[src/rtl/lu_pkg.sv]
// Shared definitions for the logic unit arbiter cluster.
//   lu_op_e    : opcode encoding of the shared bitwise logic unit
//   lu_state_e : arbiter sequencing states (grant, execute, respond)
//   LU_W       : default operand/result width
package lu_pkg;

  localparam int unsigned LU_W = 16;

  typedef enum logic [1:0] {
    LU_OR   = 2'b00,
    LU_AND  = 2'b01,
    LU_NAND = 2'b10,
    LU_XOR  = 2'b11
  } lu_op_e;

  typedef enum logic [1:0] {
    StIdle = 2'b00,
    StExec = 2'b01,
    StResp = 2'b10
  } lu_state_e;

endpackage

[src/rtl/logic_unit_arbiter_if.sv]
// Request/response bundle between NREQ requesters and the logic unit arbiter.
//   req/op/a/b : per-requester request level, opcode and operands (packed, requester i at slot i)
//   gnt        : one-hot grant pulse
//   rsp_*      : valid/ready result channel tagged with the owning requester index
// Modports: master = requesters and result consumer, slave = arbiter.
interface logic_unit_arbiter_if #(
  parameter int unsigned NREQ = 4,
  parameter int unsigned W    = 16
);
  localparam int unsigned IDW = $clog2(NREQ);

  logic [NREQ-1:0]   req;
  logic [2*NREQ-1:0] op;
  logic [W*NREQ-1:0] a;
  logic [W*NREQ-1:0] b;
  logic [NREQ-1:0]   gnt;
  logic              rsp_valid;
  logic              rsp_ready;
  logic [IDW-1:0]    rsp_id;
  logic [W-1:0]      rsp_y;

  modport master (
    output req, op, a, b, rsp_ready,
    input  gnt, rsp_valid, rsp_id, rsp_y
  );

  modport slave (
    input  req, op, a, b, rsp_ready,
    output gnt, rsp_valid, rsp_id, rsp_y
  );

endinterface

[src/rtl/nand_logic_16.sv]
// Combinational bitwise logic unit built from two-input NAND terms only.
//   op_i : opcode (OR, AND, NAND, XOR)
//   a_i  : operand A
//   b_i  : operand B
//   y_o  : selected result
module nand_logic_16
  import lu_pkg::*;
#(
  parameter int unsigned W = LU_W
) (
  input  lu_op_e       op_i,
  input  logic [W-1:0] a_i,
  input  logic [W-1:0] b_i,
  output logic [W-1:0] y_o
);

  logic [W-1:0] nab, na, nb, and_w, or_w, xa, xb, xor_w;

  assign nab   = ~(a_i & b_i);
  assign na    = ~(a_i & a_i);
  assign nb    = ~(b_i & b_i);
  assign and_w = ~(nab & nab);
  assign or_w  = ~(na & nb);
  // Classic four-NAND XOR sharing the a/b NAND term.
  assign xa    = ~(a_i & nab);
  assign xb    = ~(b_i & nab);
  assign xor_w = ~(xa & xb);

  always_comb begin
    y_o = '0;
    unique case (op_i)
      LU_OR:   y_o = or_w;
      LU_AND:  y_o = and_w;
      LU_NAND: y_o = nab;
      LU_XOR:  y_o = xor_w;
      default: y_o = '0;
    endcase
  end

endmodule

[src/rtl/logic_unit_arbiter.sv]
// Round-robin arbiter sharing one nand_logic_16 among NREQ requesters.
// Each operation runs grant (IDLE) -> execute (EXEC) -> respond (RESP); one in flight.
//   clk  : rising-edge clock
//   rst  : asynchronous active-high reset
//   bus  : logic_unit_arbiter_if slave (req/op/a/b in, gnt and rsp_* out, rsp_ready in)
// Build option: define LU_ARB_PRIO_EN to give requester 0 fixed absolute priority;
// the remaining requesters then share round-robin and ptr is untouched by requester-0 grants.
module logic_unit_arbiter
  import lu_pkg::*;
#(
  parameter int unsigned NREQ = 4,
  parameter int unsigned W    = LU_W
) (
  input logic                  clk,
  input logic                  rst,
  logic_unit_arbiter_if.slave  bus
);

  localparam int unsigned IDW = $clog2(NREQ);

  lu_state_e      state_q, state_d;
  logic [NREQ-1:0] gnt_q, gnt_d;
  logic           rsp_valid_q, rsp_valid_d;
  logic [IDW-1:0] rsp_id_q, rsp_id_d;
  logic [W-1:0]   rsp_y_q, rsp_y_d;
  logic [IDW-1:0] ptr_q, ptr_d;
  lu_op_e         op_q, op_d;
  logic [W-1:0]   a_q, a_d;
  logic [W-1:0]   b_q, b_d;

  logic [W-1:0]   lu_y;
  logic           win_found;
  logic [IDW-1:0] win_idx;
  logic [NREQ-1:0] req_rr;
  int unsigned    cand;
  int unsigned    nxt;

  nand_logic_16 #(
    .W(W)
  ) u_logic (
    .op_i(op_q),
    .a_i (a_q),
    .b_i (b_q),
    .y_o (lu_y)
  );

  // Winner: first set request at or above ptr, wrapping modulo NREQ.
  always_comb begin
    win_found = 1'b0;
    win_idx   = '0;
    cand      = 0;
    req_rr    = bus.req;
`ifdef LU_ARB_PRIO_EN
    req_rr[0] = 1'b0;
`endif
    for (int unsigned i = 0; i < NREQ; i++) begin
      cand = (i + 32'(ptr_q)) % NREQ;
      if (!win_found && req_rr[cand]) begin
        win_found = 1'b1;
        win_idx   = cand[IDW-1:0];
      end
    end
`ifdef LU_ARB_PRIO_EN
    if (bus.req[0]) begin
      win_found = 1'b1;
      win_idx   = '0;
    end
`endif
  end

  always_comb begin
    state_d     = state_q;
    gnt_d       = '0;
    rsp_valid_d = rsp_valid_q;
    rsp_id_d    = rsp_id_q;
    rsp_y_d     = rsp_y_q;
    ptr_d       = ptr_q;
    op_d        = op_q;
    a_d         = a_q;
    b_d         = b_q;
    nxt         = (32'(win_idx) + 1) % NREQ;

    unique case (state_q)
      StIdle: begin
        if (win_found) begin
          op_d           = lu_op_e'(bus.op[2*32'(win_idx) +: 2]);
          a_d            = bus.a[W*32'(win_idx) +: W];
          b_d            = bus.b[W*32'(win_idx) +: W];
          gnt_d[win_idx] = 1'b1;
          rsp_id_d       = win_idx;
          ptr_d          = nxt[IDW-1:0];
`ifdef LU_ARB_PRIO_EN
          if (win_idx == '0) ptr_d = ptr_q;
`endif
          state_d        = StExec;
        end
      end
      StExec: begin
        rsp_y_d     = lu_y;
        rsp_valid_d = 1'b1;
        state_d     = StResp;
      end
      StResp: begin
        if (bus.rsp_ready) begin
          rsp_valid_d = 1'b0;
          state_d     = StIdle;
        end
      end
      default: state_d = StIdle;
    endcase
  end

  always_ff @(posedge clk or posedge rst) begin
    if (rst) begin
      state_q     <= StIdle;
      gnt_q       <= '0;
      rsp_valid_q <= 1'b0;
      rsp_id_q    <= '0;
      rsp_y_q     <= '0;
      ptr_q       <= '0;
      op_q        <= LU_OR;
      a_q         <= '0;
      b_q         <= '0;
    end else begin
      state_q     <= state_d;
      gnt_q       <= gnt_d;
      rsp_valid_q <= rsp_valid_d;
      rsp_id_q    <= rsp_id_d;
      rsp_y_q     <= rsp_y_d;
      ptr_q       <= ptr_d;
      op_q        <= op_d;
      a_q         <= a_d;
      b_q         <= b_d;
    end
  end

  assign bus.gnt       = gnt_q;
  assign bus.rsp_valid = rsp_valid_q;
  assign bus.rsp_id    = rsp_id_q;
  assign bus.rsp_y     = rsp_y_q;

endmodule

[src/flat_wrapper.sv]
// flat-port wrapper written by rule: the top's interface ports become plain ports
module logic_unit_arbiter_flat import lu_pkg::*;
#(
  parameter int unsigned NREQ = 4,
  parameter int unsigned W    = LU_W
)
  (clk, rst, bus_req, bus_op, bus_a, bus_b, bus_rsp_ready, bus_gnt, bus_rsp_valid, bus_rsp_id, bus_rsp_y);
  logic_unit_arbiter_if #(.NREQ(NREQ), .W(W)) bus_i ();
  input logic clk;
  input logic rst;
  input wire logic [$bits(bus_i.req)-1:0] bus_req;
  input wire logic [$bits(bus_i.op)-1:0] bus_op;
  input wire logic [$bits(bus_i.a)-1:0] bus_a;
  input wire logic [$bits(bus_i.b)-1:0] bus_b;
  input wire logic [$bits(bus_i.rsp_ready)-1:0] bus_rsp_ready;
  output wire logic [$bits(bus_i.gnt)-1:0] bus_gnt;
  output wire logic [$bits(bus_i.rsp_valid)-1:0] bus_rsp_valid;
  output wire logic [$bits(bus_i.rsp_id)-1:0] bus_rsp_id;
  output wire logic [$bits(bus_i.rsp_y)-1:0] bus_rsp_y;
  assign bus_i.req = bus_req;
  assign bus_i.op = bus_op;
  assign bus_i.a = bus_a;
  assign bus_i.b = bus_b;
  assign bus_i.rsp_ready = bus_rsp_ready;
  assign bus_gnt = bus_i.gnt;
  assign bus_rsp_valid = bus_i.rsp_valid;
  assign bus_rsp_id = bus_i.rsp_id;
  assign bus_rsp_y = bus_i.rsp_y;
  logic_unit_arbiter #(.NREQ(NREQ), .W(W)) u_core (.clk(clk), .rst(rst), .bus(bus_i));
endmodule
[config.mk]
export PLATFORM = asap7
export DESIGN_NAME = logic_unit_arbiter_flat
export DESIGN_NICKNAME = d
export VERILOG_FILES = /design/src/rtl/lu_pkg.sv /design/src/rtl/logic_unit_arbiter_if.sv /design/src/rtl/nand_logic_16.sv /design/src/rtl/logic_unit_arbiter.sv /design/src/flat_wrapper.sv
export SDC_FILE = /design/constraint.sdc
export NUM_CORES = 1
export LEC_CHECK = 0
export BUFFER_PORTS_ARGS = -buffer_cell BUFx3_ASAP7_75t_R
export CORE_MARGIN = 1
export CORE_UTILIZATION = 58
export CORNER = WC
export CTS_CLUSTER_DIAMETER = 10
export DETAILED_ROUTE_END_ITERATION = 10
export PLACE_DENSITY = 0.84
export SLEW_MARGIN = 20
export SYNTH_ARGS = -nofsm -noshare
export SYNTH_HDL_FRONTEND = slang
export SYNTH_SLANG_ARGS = --single-unit
[constraint.sdc]
# times in ps, capacitances in fF
create_clock -name clk -period 1190 [get_ports clk]
set_clock_uncertainty 10 [all_clocks]
set_input_delay 178.5 -clock clk [delete_from_list [all_inputs] [get_ports clk]]
set_output_delay 178.5 -clock clk [all_outputs]
set_load 10 [all_outputs]
==> impl_summary.txt, run 1 <==
----------------------------------------------------
[Routing]
  Count of unresolved DRC violations after routing ... 0
  Total length of routed wires ... 1820 um
  Routed length per placed instance ... 2.27 um
  Average via count per standard cell ... 7.76
  Via count ... 6228
  Antenna Nets Post-Route ... 0
  Iteration-0 DRC Markers ... 317
  TritonRoute pass-1 iters ... 4

[Cells and area]
  Final antenna diode count ... 0
  Fraction of layout instances using a drive strength above 1 ... 48.8%
  Final instance area ... 86.3 um^2
  # fillers ... 637
  End-of-flow core utilization ... 70.1%
  Synthesis-to-finish area growth ... 19.6%
  Count of non-filler cells in the finished layout ... 803
  Number of nets in the layout ... 860

[Synthesis]
  Share of synthesized area occupied by flip-flops and latches ... 32.0%
  Warnings, synthesis ... 1
  Number of flip-flops and latches in the synthesized netlist ... 61
  Syn avg cell area ... 0.129 um^2
  Post-Syn Instances ... 561
  Netlist Area Pre-Place ... 72.2 um^2
  Post-synthesis cell type count ... 32

[STA]
  Final worst-path setup slack ... 479 ps
  Transition at the pin with the smallest max-transition slack ... 257 ps
  Final-report max-slew violation count ... 0
  Shortest clock period the worst path allows after layout ... 711 ps
  Max frequency ... 1.41 GHz
  RSZ-0062 raised after global routing ... false
  Worst max-slew margin expressed relative to the limit ... 19.6%
  Hold Violations, Final ... 0
  Final-layout setup total negative slack ... 0 ps
  Finish-stage setup viols ... 0
  Period utilization ... 59.8%

[Floorplanning]
  Die extent in y ... 13.2 um
  Top-level port count ... 166
  Die Footprint ... 173 um^2
  Initial standard-cell utilization of the core ... 58.6%
  Placeable core region ... 123 um^2
  Floorplan die width ... 13.2 um
  Row cnt ... 41

[Place]
  Number of buffers added on ports ... 165
  Cell count after placement ... 782
  Post-DP Area ... 83.7 um^2
  Detail Placement HPWL ... 1380 um
  Global placement routability congestion ... 0.604
  Pre-CTS setup slack ... 403 ps

[Global route]
  M3 Use GR ... 23.5%
  Via count of the first global-routing pass ... 5664
  Overall fraction of global-route tracks in use ... 12.6%
  Global-route wire length before repair ... 2820 um
  M2 usage ... 27.8%
  Global-route congestion overflow total ... 0
  Global routing's busiest layer ... M2
  M4 Track Usage GR ... 5.77%
  Pin count of the biggest net entering global routing ... 75

[Job]
  Maximum Capacitance Violations ... 0

[Clock tree]
  CTS HTree Levels ... 3
  Clock root cell ... BUFx4
  Number of instances resized during post-cts repair ... 0
  CTS tree ... built
  Worst skew pair latency ... 90 ps
  Number of hold buffers added after cts ... 0
  Register clock-pin slew on the reported worst setup and hold paths ... 29 ps
  Num CTS Buffers ... 9
  CTS sink cnt ... 61
  Max Root-Sink Buffers ... 2
  Post-CTS setup buffer count ... 0

[Pwr]
  Pleak ... 866 nW
  Worst-case vdd ir drop ... 2.84 mV
  Clock power share ... 8.8%
  Internal Power ... 0.231 mW
  Sw Share ... 43.7%
  Power per cell area ... 4780 nW/um^2
  Seq pwr share ... 27.1%
  Power dissipated by switching net loads ... 0.180 mW
  Combinational group share of total power ... 64.2%

[Critical path]
  Kind of cell adding the most delay to the critical path ... simple AND/OR/NAND/NOR gates
  Cell with the biggest individual delay on the critical path ... BUFx5
  Data required time at the worst endpoint ... 1237 ps
  Maximum single-stage delay on the critical path ... 101 ps
  CP startpoint kind ... input port
  Cell-by-cell trace of the critical path ... BUFx3, OR2x2, OR3x2, NAND3x2, BUFx5, INVx3, NAND2x2, OA211x2
  Worst setup path class ... in -> reg
  Endpoint arrival time on the critical path ... 758 ps
  Critical path fanouts, max ... 74
  Crit path buf inv count ... 3
  Critical Path End Type ... register

[Status]
  Outcome ... complete, no violations

[Min path]
  Type of the worst min-delay path ... reg -> reg

----------------------------------------------------
synth_stat cells, drive strengths merged:
library cell | number | area, um^2
AND3 | 5 | 0.437
AOI211 | 15 | 2.62
MAJ | 1 | 0.131
OR3 | 19 | 1.68
AO21 | 83 | 7.26
TIEHI | 1 | 0.0437
AO22 | 1 | 0.131
OA211 | 136 | 15.9
NOR2 | 1 | 0.0875
DFFASRHQN | 61 | 23.1
BUF | 94 | 8.86
OR4 | 34 | 3.47
OR2 | 2 | 0.175
XNOR2 | 1 | 0.160
AND4 | 1 | 0.102
OA21 | 4 | 0.408
OAI21 | 1 | 0.117
OA22 | 1 | 0.146
AOI221 | 2 | 0.408
AND2 | 3 | 0.262
NAND2 | 40 | 3.56
NAND3 | 1 | 0.292
AO221 | 2 | 0.292
INV | 49 | 2.19
AOI21 | 3 | 0.350
metal layers:
metal / wire, um / vias up / part of all wire (%)
M2: 587 / 3221 / 32
M6: 0 / 0 / 0
M3: 848 / 598 / 47
M1: - / 2296 / -
M7: 0 / - / 0
M4: 275 / 111 / 15
M5: 110 / 2 / 6.0
through the flow:
stage	total power [mW]	hold WS [ps]
finish	0.412	91.5
CTS	0.407	92.8
global placement	0.366	92.2
detailed placement	0.371	92.8
global route	0.426	95.3
floorplan	0.383	92.6
worst reg2reg max path: stages (launching register included):
cell and delay (ps):
DFFASRHQNx1 133, INVx2 36, NAND2x1 74, BUFx2 81, BUFx10 53, BUFx6f 43, OA211x2 54, OR4x1 65
OA211x2 59
state kept, by name, summed over array words and instances (netlist names):
signal / flops
u_core.b_q: 16
u_core.state_q: 2
u_core.bus.rsp_valid: 1
u_core.bus.gnt: 4
u_core.bus.rsp_id: 2
u_core.ptr_q: 2
u_core.bus.rsp_y: 16
u_core.op_q: 2
u_core.a_q: 16
logic make-up after synthesis:
logic type	Yosys count	synth area share, %
adders and majority gates	1	0.182
and+or+nand+nor	106	13.9
xor gates and xnor gates	1	0.222
buffers and inverters	143	15.3
AOI/OAI and AO/OA	248	38.2
other	1	0.0606
DFF	61	32.0
layout make-up:
cell class / instances / area (um^2) / area share (%)
tie cells: 61 / 2.67 / 3.09
multi-input cells: 356 / 38.0 / 44.0
well taps: 82 / 2.39 / 2.77
repair buffers: 179 / 16.2 / 18.8
clock buffers: 15 / 1.72 / 1.99
inverters: 49 / 2.23 / 2.58
flip-flops and latches: 61 / 23.1 / 26.8
power groups by stage:
stage / clock network [mW] / registers, mW / logic [mW]
finish: 0.0361 / 0.112 / 0.265
global route: 0.0382 / 0.113 / 0.275
CTS: 0.0362 / 0.111 / 0.260
detailed placement: 0 / 0.112 / 0.259
global placement: 0 / 0.111 / 0.254
floorplan: 0 / 0.105 / 0.279
worst paths after layout:
path	start	to	slack, ps	cells past startpoint
min in group asynchronous	rst	u_core.bus.rsp_id[1]	97	2
max reg2reg	u_core.ptr_q[1]	u_core.b_q[9]	575	8
max in group asynchronous	rst	u_core.op_q[0]	907	4
min	u_core.bus.rsp_y[2]	u_core.bus.rsp_y[2]	92	2
min reg2reg	u_core.bus.rsp_y[2]	u_core.bus.rsp_y[2]	92	2
max	bus_req[1]	u_core.a_q[7]	479	8
cells in the final DEF (no fill, tap or decap), types with 15 or more instances in the layout:
master         n
AOI211x1      15
NAND2x1       39
OR4x1         34
BUFx3        167
AO21x1        82
OA211x2      136
TIEHIx1       61
DFFASRHQNx1   61
INVx1         45
OR3x1         18
Power figures use the tool's default switching activity.
==> inputs of run 2 (changes only) <==
- CORE_UTILIZATION: 58 -> 49
- PLACE_DENSITY: 0.84 -> 0.76
- clock period: 1190 -> 600 ps (I/O delays scaled with it)
==> run 2 against run 1 <==
  * Register-to-register slack got worse by 530 ps
  * Critical path type is now reg -> reg
  * Largest power group unchanged
  * First-iteration DRC count decreased by 34%
  * Critical path depth down 1
==> impl_summary.txt, run 2 (synthesis gave the netlist of run 1 again) <==
----------------------------------------------------
[Status]
  Outcome ... complete, no violations

[Floorplanning]
  Die Footprint ... 200 um^2
  Floorplan die width ... 14.1 um
  Initial standard-cell utilization of the core ... 50.2%
  Die extent in y ... 14.1 um
  Placeable core region ... 144 um^2
  Top-level port count ... 166
  Row cnt ... 44

[Global route]
  Pin count of the biggest net entering global routing ... 53
  Global-route wire length before repair ... 2810 um
  Via count of the first global-routing pass ... 5653
  Global-route congestion overflow total ... 0
  Overall fraction of global-route tracks in use ... 11.2%

[Routing]
  Via count ... 6066
  Routed length per placed instance ... 2.25 um
  Antenna Nets Post-Route ... 0
  Count of unresolved DRC violations after routing ... 0
  Iteration-0 DRC Markers ... 208
  Average via count per standard cell ... 7.45
  Total length of routed wires ... 1830 um
  TritonRoute pass-1 iters ... 4

[Place]
  Pre-CTS setup slack ... 58.1 ps
  Detail Placement HPWL ... 1410 um
  Global placement routability congestion ... 0.581
  Post-DP Area ... 84.3 um^2
  Number of buffers added on ports ... 165

[STA]
  Max frequency ... 1.80 GHz
  Transition at the pin with the smallest max-transition slack ... 239 ps
  Worst max-slew margin expressed relative to the limit ... 25.5%
  Hold WS ... 20.3 ps
  Final-layout setup total negative slack ... 0 ps
  Final-report max-slew violation count ... 0
  Hold Violations, Final ... 0
  Shortest clock period the worst path allows after layout ... 556 ps
  Finish-stage setup viols ... 0
  Period utilization ... 92.6%
  RSZ-0062 raised after global routing ... false
  Final worst-path setup slack ... 44.4 ps

[Clock tree]
  Num CTS Buffers ... 9
  CTS HTree Levels ... 3
  Number of instances resized during post-cts repair ... 0
  CTS sink cnt ... 61
  Register clock-pin slew on the reported worst setup and hold paths ... 30 ps
  Clock root cell ... BUFx4
  Worst skew pair latency ... 91 ps
  CTS tree ... built
  Post-CTS setup buffer count ... 0
  Max Root-Sink Buffers ... 2

[Critical path]
  Data required time at the worst endpoint ... 650 ps
  Endpoint arrival time on the critical path ... 606 ps
  Maximum single-stage delay on the critical path ... 140 ps
  Worst setup path class ... reg -> reg
  Critical Path End Type ... register
  Cell-by-cell trace of the critical path ... BUFx2, INVx2, AOI221x1, BUFx3, OA21x2, AO21x1, OA211x2
  Cell with the biggest individual delay on the critical path ... OA21x2
  Critical path fanouts, max ... 37
  CP startpoint kind ... register

[Cells and area]
  Fraction of layout instances using a drive strength above 1 ... 49.2%
  Commonest non-fill, non-tap cells in the layout ... BUFx3, OA211x2, AO21x1
  Final instance area ... 86.9 um^2
  Number of nets in the layout ... 864
  Synthesis-to-finish area growth ... 20.4%
  Final antenna diode count ... 0
  End-of-flow core utilization ... 60.5%
  Most common cell after layout, fill and taps aside ... BUFx3

[Pwr]
  Power per cell area ... 9430 nW/um^2
  Worst-case vdd ir drop ... 3.17 mV
  Pleak ... 871 nW

[Min path]
  Type of the worst min-delay path ... in -> reg

[Job]
  Maximum Capacitance Violations ... 0

----------------------------------------------------
-- run 2: changes by cell type in the layout (fill, tap and decap cells not counted), sizes merged --
cell,before,now
INV,49,50
BUF,194,198
-- run 2: area by class of cell --
type                       instances  area (um^2)
multi-input combinational        356         38.0
clock buffer                      15         1.95
fill                             787         56.8
inverter                          49         2.23
tap                               88         2.57
sequential                        61         23.1
tie                               61         2.67
timing repair buffer             183         16.3
clock inverter                     1       0.0875
-- run 2: path summary, 6_finish.rpt --
kind	startpoint	depth (start not counted)	to	slack [ps]
setup / recovery	u_core.ptr_q[1]	7	u_core.a_q[15]	44
hold / removal	bus_rsp_ready	3	u_core.state_q[1]	20
setup reg to reg	u_core.ptr_q[1]	7	u_core.a_q[15]	44
hold reg to reg	u_core.bus.rsp_y[15]	2	u_core.bus.rsp_y[15]	92
max in group asynchronous	rst	5	u_core.bus.rsp_y[10]	406
min in group asynchronous	rst	3	u_core.bus.rsp_id[1]	22
-- run 2: stage by stage --
step | power (mW) | cells
final | 0.820 | 814
after global routing | 0.848 | 814
after CTS | 0.818 | 811
after detailed placement | 0.737 | 795
after floorplan | 0.759 | 621
after global placement | 0.730 | 795
-- run 2: what timing repair did --
action	CTS	global route
setup endpoints to repair	0	0
hold buffers	0	1
endpoints found under the hold margin	0	10
-- run 2: worst max-delay path, delay by kind of cell, from the launching register on --
family,cells,cell delay [ps]
DFF,1,98
AOI/OAI and AO/OA,4,265
buffers and inverters,3,141
-- run 2: per-layer routing --
layer | vias to the layer above | wire length (um) | global-route usage, %
M7 | - | 0 | 0
M6 | 0 | 0 | 0
M5 | 0 | 127 | 5.04
M4 | 117 | 213 | 3.97
M3 | 459 | 859 | 21.5
M2 | 3185 | 634 | 24.4
M1 | 2305 | - | -
-- run 2: report_power, final --
part           switching, mW  internal (mW)
Sequential            0.0445          0.170
Clock                 0.0334         0.0480
Combinational          0.278          0.245
